[src/rtl/seq_pattern_tx.sv]
// Serial pattern transmitter: shifts a latched PAT_W-bit pattern out
// MSB-first, repeat_n times, with an optional idle gap between repeats.
//
// Ports:
//   clk, rst      clock (rising edge), synchronous active-low reset
//   start         job request, sampled only in IDLE
//   pattern       pattern to send, latched on accept
//   repeat_n      repetition count, latched on accept (0 = empty job)
//   gap           idle cycles between repetitions, latched on accept
//   abort         (only with SEQ_TX_ABORT_EN) truncate a running job
//   data          serial bit, 0 whenever bit_valid is 0
//   bit_valid     data carries a pattern bit
//   frame_end     asserted with the last bit of each repetition
//   busy          job in progress
//   done          one-cycle end-of-job pulse
//
// Optional feature macro: SEQ_TX_ABORT_EN adds the abort input.
module seq_pattern_tx #(
  parameter int PAT_W = 4,
  parameter int CNT_W = 8,
  parameter int GAP_W = 4
) (
  input  logic             clk,
  input  logic             rst,
  input  logic             start,
  input  logic [PAT_W-1:0] pattern,
  input  logic [CNT_W-1:0] repeat_n,
  input  logic [GAP_W-1:0] gap,
`ifdef SEQ_TX_ABORT_EN
  input  logic             abort,
`endif
  output logic             data,
  output logic             bit_valid,
  output logic             frame_end,
  output logic             busy,
  output logic             done
);

  localparam int IW = (PAT_W > 1) ? $clog2(PAT_W) : 1;
  localparam logic [IW-1:0] MSB = IW'(PAT_W - 1);

  typedef enum logic [1:0] {
    IDLE,
    SHIFT,
    GAP,
    DONE
  } state_t;

  state_t           state_q, state_d;
  logic [IW-1:0]    idx_q, idx_d, idx_m1;
  logic [CNT_W-1:0] rem_q, rem_d, rem_m1;
  logic [GAP_W-1:0] gcnt_q, gcnt_d;
  logic [GAP_W-1:0] gap_q, gap_d;
  logic [PAT_W-1:0] pat_q, pat_d;
  logic             data_d, valid_d, fe_d;
  logic             busy_d, done_d;
  logic             abort_i;

`ifdef SEQ_TX_ABORT_EN
  assign abort_i = abort;
`else
  assign abort_i = 1'b0;
`endif

  // Outputs are computed for the state being entered, so every
  // output is a flop and the first bit appears one cycle after start.
  always_comb begin
    state_d = state_q;
    idx_d   = idx_q;
    rem_d   = rem_q;
    gcnt_d  = gcnt_q;
    gap_d   = gap_q;
    pat_d   = pat_q;
    data_d  = 1'b0;
    valid_d = 1'b0;
    fe_d    = 1'b0;
    busy_d  = 1'b0;
    done_d  = 1'b0;
    idx_m1  = idx_q - 1'b1;
    rem_m1  = rem_q - 1'b1;

    unique case (state_q)
      IDLE: begin
        if (start) begin
          if (repeat_n != '0) begin
            state_d = SHIFT;
            pat_d   = pattern;
            rem_d   = repeat_n;
            gap_d   = gap;
            idx_d   = MSB;
            data_d  = pattern[PAT_W-1];
            valid_d = 1'b1;
            busy_d  = 1'b1;
          end else begin
            state_d = DONE;
            done_d  = 1'b1;
          end
        end
      end

      SHIFT: begin
        if (abort_i) begin
          state_d = DONE;
          done_d  = 1'b1;
        end else if (idx_q != '0) begin
          idx_d   = idx_m1;
          data_d  = pat_q[idx_m1];
          valid_d = 1'b1;
          busy_d  = 1'b1;
          fe_d    = (idx_m1 == '0);
        end else begin
          // bit 0 is on the wire now; close out this repetition
          rem_d = rem_m1;
          if (rem_m1 == '0) begin
            state_d = DONE;
            done_d  = 1'b1;
          end else if (gap_q == '0) begin
            idx_d   = MSB;
            data_d  = pat_q[PAT_W-1];
            valid_d = 1'b1;
            busy_d  = 1'b1;
          end else begin
            state_d = GAP;
            gcnt_d  = gap_q;
            busy_d  = 1'b1;
          end
        end
      end

      GAP: begin
        if (abort_i) begin
          state_d = DONE;
          done_d  = 1'b1;
        end else if (gcnt_q == GAP_W'(1)) begin
          state_d = SHIFT;
          gcnt_d  = '0;
          idx_d   = MSB;
          data_d  = pat_q[PAT_W-1];
          valid_d = 1'b1;
          busy_d  = 1'b1;
        end else begin
          gcnt_d = gcnt_q - 1'b1;
          busy_d = 1'b1;
        end
      end

      DONE: begin
        state_d = IDLE;
      end

      default: begin
        state_d = IDLE;
      end
    endcase
  end

  always_ff @(posedge clk) begin
    if (!rst) begin
      state_q   <= IDLE;
      idx_q     <= '0;
      rem_q     <= '0;
      gcnt_q    <= '0;
      gap_q     <= '0;
      pat_q     <= '0;
      data      <= 1'b0;
      bit_valid <= 1'b0;
      frame_end <= 1'b0;
      busy      <= 1'b0;
      done      <= 1'b0;
    end else begin
      state_q   <= state_d;
      idx_q     <= idx_d;
      rem_q     <= rem_d;
      gcnt_q    <= gcnt_d;
      gap_q     <= gap_d;
      pat_q     <= pat_d;
      data      <= data_d;
      bit_valid <= valid_d;
      frame_end <= fe_d;
      busy      <= busy_d;
      done      <= done_d;
    end
  end

endmodule

[config.mk]
export PLATFORM = asap7
export DESIGN_NAME = seq_pattern_tx
export DESIGN_NICKNAME = d
export VERILOG_FILES = /design/src/rtl/seq_pattern_tx.sv
export SDC_FILE = /design/constraint.sdc
export NUM_CORES = 1
export LEC_CHECK = 0
export BUFFER_PORTS_ARGS = -buffer_cell BUFx2_ASAP7_75t_R
export CORE_AREA = 1.2 1.2 9.8 10
export CORNER = TC
export DETAILED_ROUTE_END_ITERATION = 16
export DIE_AREA = 0 0 11 11.2
export PLACE_DENSITY_LB_ADDON = 0.05
export SLEW_MARGIN = 10
export SYNTH_ARGS = -nofsm -noshare
export SYNTH_HDL_FRONTEND = slang
export SYNTH_SLANG_ARGS = --single-unit
export TNS_END_PERCENT = 100
[constraint.sdc]
# times in ps, capacitances in fF
create_clock -name clk -period 270 [get_ports clk]
set_clock_uncertainty 15 [all_clocks]
set_input_delay 67.5 -clock clk [delete_from_list [all_inputs] [get_ports clk]]
set_output_delay 67.5 -clock clk [all_outputs]
set_load 2 [all_outputs]
Word-level counts from Yosys, hierarchy flattened
Cells that the tools add are included.

storage, ports and cells
  bits in registers = 29
  input port bits = 19
  output and inout port bits = 5
  logic and storage cells = 90

operators by class
  add/subtract/negate cells = 3
  order comparisons = 1
  eq/ne operators = 13
  mux-type cells = 47
  reductions and logical operators = 15

operators by type and width
  operator                                            number
  2-to-1 mux 2 bit                                    12
  2-to-1 mux 8 bit                                    3
  2-to-1 mux 1 bit                                    19
  2-to-1 mux 4 bit                                    4
  one-hot mux 8 bit (2 select lines)                  1
  inequality test 2 bit, second input constant        6
  AND reduction 4 bit                                 3
  inequality test 3 bit, second input constant        3
  one-hot mux 1 bit (3 select lines)                  3
  logical NOT 8 bit                                   1
  one-hot mux 2 bit (4 select lines)                  1
  one-hot mux 4 bit (2 select lines)                  1
  nonzero test 8 bit                                  1
  subtractor 8 x 1 -> 8 bit, second input constant    1
  one-hot mux 2 bit (3 select lines)                  1
  AND reduction 3 bit                                 2
  AND reduction 6 bit                                 1
  nonzero test 2 bit                                  3
  == test 2 bit, second input constant                2
  == test 4 x 1 -> 1 bit, second input constant       1
  logical NOT 2 bit                                   2
  logical NOT 4 bit                                   1
  subtractor 4 x 1 -> 4 bit, second input constant    1
  < comparator 2 x 3 -> 1 bit, second input constant  1
  5 further kinds                                     5

Logic depth before layout (Yosys ltp)
Gate-level depths: netlist of run 1.

  word-level depth = 5
  depth in mapped cells = 7
  mapped depth without buffers = 5

Least setup slack after synthesis of run 1
OpenSTA, ideal clock, no wires.

  kind = register to register
  from = register state_q[0]
  to = register gap_q[3]
  setup time = 20.1 ps
  arrival time = 239.0 ps
  setup slack = -4.1 ps
  cell stages (with the launch flop) = 7
  path buffers = 2
  period minus slack after synthesis = 274.1 ps
  cell sequence = DFFHQNx1 > BUFx4f > AND3x1 > OAI21x1 > BUFx3 > NAND2x1 > OA211x2

on the way
  word-level cells in the longest chain between the ends = 2

RTL lines
  element                        line  text
  start, declared                49    state_t state_q, state_d;
  start signal, assigned         171   state_q <= state_d;
  logical NOT 2 bit              82    unique case (state_q)
  AND reduction 3 bit (no line)  --
  end signal, assigned           175   gap_q <= gap_d;
  end, declared                  53    logic [GAP_W-1:0] gap_q, gap_d;

No other way between the ends.
A chain may end at the register's enable or synchronous reset.

Worst setup path after layout of run 1
  from = register state_q[1]
  to = register idx_q[0]

on the way
  word-level cells in the longest chain between the ends = 3

RTL lines
  element                                                  line  text
  == test 2 x 1 -> 1 bit (tied with other cells)           82
  inequality test 3 bit (no line) (tied with other cells)  --
  AND reduction 6 bit (no line)                            --
  end signal, assigned                                     172   idx_q <= idx_d;
  end, declared                                            50    logic [IW-1:0] idx_q, idx_d, idx_m1;

Several ways; a longest one is shown, not always the timed one.

==> metrics.md, run 1 <==
| Metric | Value |
|---|---|
| Iteration count of the initial detailed-routing pass | 3 |
| Distinct cell type count after synthesis | 34 |
| Syn Nets | roughly 220 |
| Post-route standard cell area excluding fillers | between 30 and 40 um^2 |
| Reported max-cap violation count | 0 |
| Drt first-iter violations | 55 |
| Worst-path cell chain | BUFx4f, NAND2x1, BUFx6f, NOR3x1, OR3x1, OA211x2 |
| VDD IR-drop max | 3890 uV |
| Buffer and inverter count on the worst path | 2 |
| Maximum clock frequency | around 3800 MHz |
| Area growth, synth to finish | 29.1% |
| Detail-routed via count per cell | 6.14 |
| Result of the run | finished, final reports clean |
| Power per standard cell area | around 26000 nW/um^2 |
| Initial standard-cell utilization of the core | 33.3% |
| Share of the clock period used by the worst path | 97.6% |
| Post-synthesis sequential element count | 29 |
| Endpoint kind of the worst setup timing path | flip-flop |
| Sequential cell area fraction in the yosys report | 34.4% |
| Routed length per instance | between 1.5 and 2 um |
| Total negative slack for setup checks | 0 ps |
| Total count of max-transition violations in the final report | 0 |
| WP data required | 303 ps |
| Ys Warns | 1 |
| Detailed Route WL | ~530 um |
| TritonCTS clock tree | done |
| Tightest slew margin relative to the limit | 68.5% |
| M2 wire length | 212 um |
| RSZ-0062 raised after global routing | yes |
| Highest net fanout along the worst path | 8 |
| Leakage power figure | 28.7 nW |
| Cell with the biggest individual delay on the critical path | DFFHQNx2_ASAP7_75t_R |
| M4 layer wire length in the routed design | 26 um |
| Number of vias after detailed routing | 1996 |
| Tightest Hold Check Type | input pin to flip-flop |
| Crit path largest cell delay | slightly below 80 ps |
| Final critical-path required period | 264 ps |
| Weighted congestion reported at the end of routability-driven placement | between 0.5 and 0.6 |
| Number of failing setup endpoints in the final timing report | 0 |
| Pin count of the biggest net entering global routing | 32 |
| Wire length of the first global-routing pass | about 880 um |
| Worst Max-Slew Pin Slew | ~100 ps |
| Hold violation total from the final report | 0 |
| Power Total | between 0.8 and 0.9 mW |
| Clock input transition at the sequential cells of the worst setup and hold paths | roughly 30 ps |
| Number of CTS-inserted buffers | 5 |
| Die footprint | 123 um^2 |
| Category of the worst setup path launch point | flip-flop |
| Clock sink count | 29 |
| Final HPWL DP | 411 um |
| Worst path arrival time | 297 ps |
| Leading cell type in the layout, fill and taps excluded | BUFx3_ASAP7_75t_R |
| Overall die height | 11.2 um |
| Max Root-Sink Buffers | 2 |
| Number of top-level pins | 24 |
| Inserted Diodes | 0 |
| Avg Inst Size Synth | ~0.12 um^2 |
| Buffer cell driving the clock tree root | BUFx2_ASAP7_75t_R |
| Placeable Area | 73.7 um^2 |
| Sum of overflow across all layers after global routing | 0 |
| Width of the die | 11 um |
| Source-to-sink clock delay at the later pin of the worst-skew pair | 51 ps |
| Total of buffers placed on input and output ports | 23 |
| Cell area after synthesis | 24.6 um^2 |
| Gate Count Post-Synth | between 150 and 200 |
| H-tree Lvls | 2 |
| Cell family contributing the most delay on the critical path | flip-flops |
| M3 routed wirelength | roughly 280 um |
| Standard-cell rows | 32 |
| Fraction of layout cells with a size suffix above 1 | 48.3% |
| Vias in the first global route | between 2000 and 2500 |
| Kind of critical path | flip-flop to flip-flop |
| Instance area at placement | around 31 um^2 |
| DRC viols | 0 |
| Total Nets Final | 279 |
| Top library cells by usage in the layout, fill and taps aside | 36 x BUFx3_ASAP7_75t_R, 29 x BUFx2_ASAP7_75t_R, 28 x DFFHQNx1_ASAP7_75t_R |
| Total track usage | 5.48% |
| Antenna violation net count after detailed routing | 0 |
## metrics by stage
stage	hold WS (ps)	std cells	setup WS, ps	utilization [%]
2_1_floorplan	51.5	199	-0.911	-
3_3_place_gp	61.3	313	-22.7	41.5
3_5_place_dp	61.2	313	-24.8	41.5
4_1_cts	27.4	323	2.11	42.6
5_1_grt	24.0	325	-0.357	43.0
6_report	29.2	325	6.41	43.0
## timing repair
item                       4_1_cts  5_1_grt
setup buffers                    2        2
hold buffers                     0        0
setup endpoints to repair        5        6
gates resized for setup          1        4
## flip-flops by register name (all words and copies together) (netlist names)
register / cells
rem_q: 8
frame_end: 1
busy: 1
gap_q: 4
idx_q: 2
gcnt_q: 4
data: 1
done: 1
pat_q: 4
state_q: 2
bit_valid: 1
## layer usage
layer	track usage, %	part of all wire, %
M7	0	0
M6	0	0
M5	1.67	3.2
M4	1.68	4.9
M3	12.1	52
M2	10.9	40
## worst paths after layout
check	depth (start not counted)	start	slack (ps)	endpoint
setup reg to reg	6	state_q[1]$_SDFFE_PN0P_	6	idx_q[0]$_SDFFE_PN0P_
setup / recovery	6	state_q[1]$_SDFFE_PN0P_	6	idx_q[0]$_SDFFE_PN0P_
hold reg to reg	2	gcnt_q[3]$_SDFFE_PN0P_	61	gcnt_q[3]$_SDFFE_PN0P_
hold / removal	2	pattern[2]	29	pat_q[2]$_SDFFE_PN0P_
## cells by family after synthesis
group	after synthesis	synth area share, %
compound gates	70	32.1
buf+inv	35	8.37
flops	29	34.4
simple gates	65	25.1
## worst reg2reg max path, stage by stage, from the launching register on
cell and delay [ps]:
DFFHQNx2_ASAP7_75t_R 77, BUFx4f_ASAP7_75t_R 32, NAND2x1_ASAP7_75t_R 23, BUFx6f_ASAP7_75t_R 26
NOR3x1_ASAP7_75t_R 16, OR3x1_ASAP7_75t_R 37, OA211x2_ASAP7_75t_R 35
## cell usage after synthesis, drive strengths merged
cell type | count | area share (%)
OA211 | 15 | 7.1
OA22 | 1 | 0.59
BUF | 11 | 4.0
OAI21 | 5 | 2.4
OR5 | 1 | 0.48
AO21 | 13 | 4.6
AND3 | 16 | 6.2
NOR2 | 5 | 1.8
AND2 | 9 | 3.2
AOI21 | 7 | 3.3
AND4 | 5 | 2.1
OR2 | 1 | 0.36
OR4 | 2 | 0.83
NAND2 | 11 | 3.9
OA31 | 1 | 0.89
OR3 | 11 | 4.0
AOI22 | 1 | 0.59
AND5 | 2 | 0.95
AO32 | 4 | 1.9
INV | 24 | 4.3
OA21 | 20 | 8.3
DFFHQN | 29 | 34
NAND3 | 1 | 0.65
OA221 | 1 | 0.95
OAI22 | 1 | 0.59
AOI221 | 1 | 0.83
NOR3 | 1 | 0.65
## layout make-up
cell class,instances,area (um^2)
Fill cell,411,42.0
Clock buffer,7,0.554
Multi-Input combinational cell,135,14.1
Inverter,24,1.06
Sequential cell,29,8.47
Clock inverter,1,0.0729
Tap cell,64,1.87
Timing Repair Buffer,65,5.61
## power by group
part / internal, mW / switching [mW]
Clock: 0.0307 / 0.0472
Combinational: 0.272 / 0.235
Sequential: 0.207 / 0.0333
Total: 0.509 / 0.315
No activity file was read; power rests on OpenSTA's default activity.
==> run 2: changes to the inputs <==
--- a/config.mk
+++ b/config.mk
@@ -6,11 +6,12 @@
 export NUM_CORES = 1
 export LEC_CHECK = 0
 export BUFFER_PORTS_ARGS = -buffer_cell BUFx2_ASAP7_75t_R
-export CORE_AREA = 1.2 1.2 9.8 10
+export CORE_AREA = 1.2 1.2 8.2 8.4
 export CORNER = TC
 export DETAILED_ROUTE_END_ITERATION = 16
-export DIE_AREA = 0 0 11 11.2
+export DIE_AREA = 0 0 9.4 9.6
 export PLACE_DENSITY_LB_ADDON = 0.05
+export REMOVE_ABC_BUFFERS = 1
 export SLEW_MARGIN = 10
 export SYNTH_ARGS = -nofsm -noshare
 export SYNTH_HDL_FRONTEND = slang
==> run 2 against run 1 <==
  * Clock power increased by 26%
  * Combinational power shrank 3%
  * Global-route usage increased by 1.7 points
  * Maximum frequency fell by 1.4%
  * First-iteration DRC count down 62%
  * Non-clock buffer count fell by 3
  * Critical endpoint is now rem_q[5]$_SDFFE_PN0P_
==> metrics.md, run 2 (synthesis gave the netlist of run 1 again) <==
| Metric | Value |
|---|---|
| Area growth, synth to finish | 27.6% |
| Share of the clock period used by the worst path | 99.0% |
| Post-route standard cell area excluding fillers | 31.3 um^2 |
| Cell depth of the worst flop-to-flop path | 7 |
| Core occupancy in the finished layout | 64.5% |
| Result of the run | finished, final reports clean |
| Beginning of the worst register-to-register path | state_q[1]$_SDFFE_PN0P_ |
| Weighted congestion reported at the end of routability-driven placement | 0.537 |
| Total track usage | 7.16% |
| M2 wire length | 173 um |
| Origin of the worst min-delay path | gap[2] |
| Width of the die | 9.40 um |
| Reported max-cap violation count | 0 |
| RSZ-0062 raised after global routing | yes |
| TritonCTS clock tree | done |
| Inserted Diodes | 0 |
| DRC viols | 0 |
| Number of top-level pins | 24 |
| Detailed Route WL | 492 um |
| Kind of critical path | flip-flop to flip-flop |
| Worst path arrival time | 291 ps |
| Wire length of the first global-routing pass | roughly 840 um |
| Worst-case register-to-register setup slack | 3 ps |
| Vias in the first global route | 2036 |
| Hold violation total from the final report | 0 |
| Max reg flops | 8 |
| Endpoint of the worst hold path | gap_q[2]$_SDFFE_PN0P_ |
| VDD IR-drop max | 4810 uV |
| Power per standard cell area | 26700 nW/um^2 |
| Dpl cells | 299 |
| Standard-cell rows | 26 |
| Number of failing setup endpoints in the final timing report | 0 |
| Source-to-sink clock delay at the later pin of the worst-skew pair | 50 ps |
| Placeable Area | 48.5 um^2 |
| Sum of overflow across all layers after global routing | 0 |
| WP data required | 294 ps |
| Total negative slack for setup checks | 0 ps |
| Overall die height | approximately 9.6 um |
| Instance area at placement | around 30 um^2 |
| Maximum clock frequency | 3740 MHz |
| Fraction of layout cells with a size suffix above 1 | 47.3% |
| Cell with the biggest individual delay on the critical path | DFFHQNx2_ASAP7_75t_R |
| Worst Max-Slew Pin Slew | between 100 and 150 ps |
| M3 routed wirelength | between 200 and 300 um |
| Source of the critical timing path | state_q[1]$_SDFFE_PN0P_ |
| Iteration count of the initial detailed-routing pass | 4 |
| Final critical-path required period | 267 ps |
| Drt first-iter violations | 21 |
| Final HPWL DP | 383 um |
| M4 layer wire length in the routed design | approximately 33 um |
| Endpoint kind of the worst setup timing path | flip-flop |
| Clock input transition at the sequential cells of the worst setup and hold paths | 30 ps |
| Max Root-Sink Buffers | 2 |
| Endpoint of the worst register-to-register path | rem_q[5]$_SDFFE_PN0P_ |
| Leakage power figure | 28.9 nW |
| Buffer and inverter count on the worst path | 2 |
| Tightest Hold Check Type | input pin to flip-flop |
| Number of CTS-inserted buffers | 5 |
| Pin count of the biggest net entering global routing | 32 |
| Total of buffers placed on input and output ports | 23 |
| Clock sink count | 29 |
| Worst-path cell chain | BUFx3, NAND2x1, OR3x2, OA21x2, BUFx3, OA21x2, OA21x2 |
| Antenna violation net count after detailed routing | 0 |
| Detail-routed via count per cell | 6.45 |
| Highest net fanout along the worst path | 7 |
| Cell family contributing the most delay on the critical path | flip-flops |
| Register with the most flip-flops | rem_q |
| Initial standard-cell utilization of the core | 50.6% |
| Number of vias after detailed routing | 2001 |
| Top library cells by usage in the layout, fill and taps aside | 35 x BUFx3_ASAP7_75t_R, 29 x BUFx2_ASAP7_75t_R, 28 x DFFHQNx1_ASAP7_75t_R |
| Total count of max-transition violations in the final report | 0 |
| Buffer cell driving the clock tree root | BUFx2_ASAP7_75t_R |
| Number of inserted filler cells in the final layout | 288 |
| Hold path depth | 2 |
| Most used cell, CP | OA21x2_ASAP7_75t_R |
| Die footprint | ~90 um^2 |
| Tightest slew margin relative to the limit | 68.2% |
| Category of the worst setup path launch point | flip-flop |
| Leading cell type in the layout, fill and taps excluded | BUFx3_ASAP7_75t_R |
| Routed length per instance | between 1.5 and 2 um |
| Total Nets Final | 276 |
| H-tree Lvls | 2 |
| Count of placed standard cells in the final layout, fillers left out | 310 |
| Crit path largest cell delay | 81 ps |
run 2: cell types whose count changed in the layout (fill, tap and decap cells not counted), sizes merged:
| cell | before | now |
|---|---|---|
| INV | 25 | 24 |
| BUF | 72 | 70 |
run 2: cell type report:
| type | instances | area (um^2) | area share, % |
|---|---|---|---|
| inverters | 24 | 1.06 | 3.40 |
| well taps | 52 | 1.52 | 4.84 |
| clock buffers | 8 | 0.846 | 2.70 |
| multi-input cells | 135 | 14.1 | 45.0 |
| flip-flops and latches | 29 | 8.47 | 27.0 |
| repair buffers | 62 | 5.32 | 17.0 |
run 2: worst register-to-register path: cells and delay by family, from the launching register on:
family                 cells  stage delay (ps)
DFF                        1               81
and+or+nand+nor            2               35
buffers and inverters      2               54
AOI/OAI and AO/OA          3               71
run 2: how the worst max path moves through the flow:
stage                                       end  slack, ps  depth (start not counted)
after CTS                 idx_q[0]$_SDFFE_PN0P_          1                          6
after global placement    rem_q[7]$_SDFFE_PN0P_        -17                          6
after floorplan           idx_q[0]$_SDFFE_PN0P_        -61                          5
final                     rem_q[5]$_SDFFE_PN0P_          3                          7
after global routing      rem_q[5]$_SDFFE_PN0P_         -2                          7
after detailed placement  rem_q[7]$_SDFFE_PN0P_        -19                          6
run 2: metrics by stage:
stage	total power [mW]	hold WS (ps)	setup slack, ps
floorplan	0.581	51.5	-61.2
global placement	0.718	50.3	-16.9
detailed placement	0.725	50.1	-19.4
CTS	0.821	29.6	1.03
global route	0.868	26.7	-2.43
finish	0.835	30.4	2.78
run 2: power by group:
group | switching [mW] | internal (mW) | leakage, nW
combinational | 0.229 | 0.265 | 21.3
sequential | 0.0366 | 0.207 | 6.58
clock | 0.0449 | 0.0532 | 1.02
total | 0.310 | 0.525 | 28.9
run 2: timing repair:
action                     in CTS  in global routing
hold buffers                    0                  0
setup endpoints to repair       2                 12
setup buffers                   0                  3
hold endpoints to repair        0                  0
pin swaps                       0                  1
resized for setup               2                  5
run 2: per-layer routing:
| metal | up-vias | share of wire [%] | track usage [%] |
|---|---|---|---|
| M3 | 97 | 54 | 16.5 |
| M4 | 23 | 6.7 | 2.45 |
| M7 | - | 0 | 0 |
| M2 | 1051 | 35 | 13.5 |
| M5 | 0 | 3.7 | 1.98 |
| M1 | 830 | - | - |
| M6 | 0 | 0 | 0 |
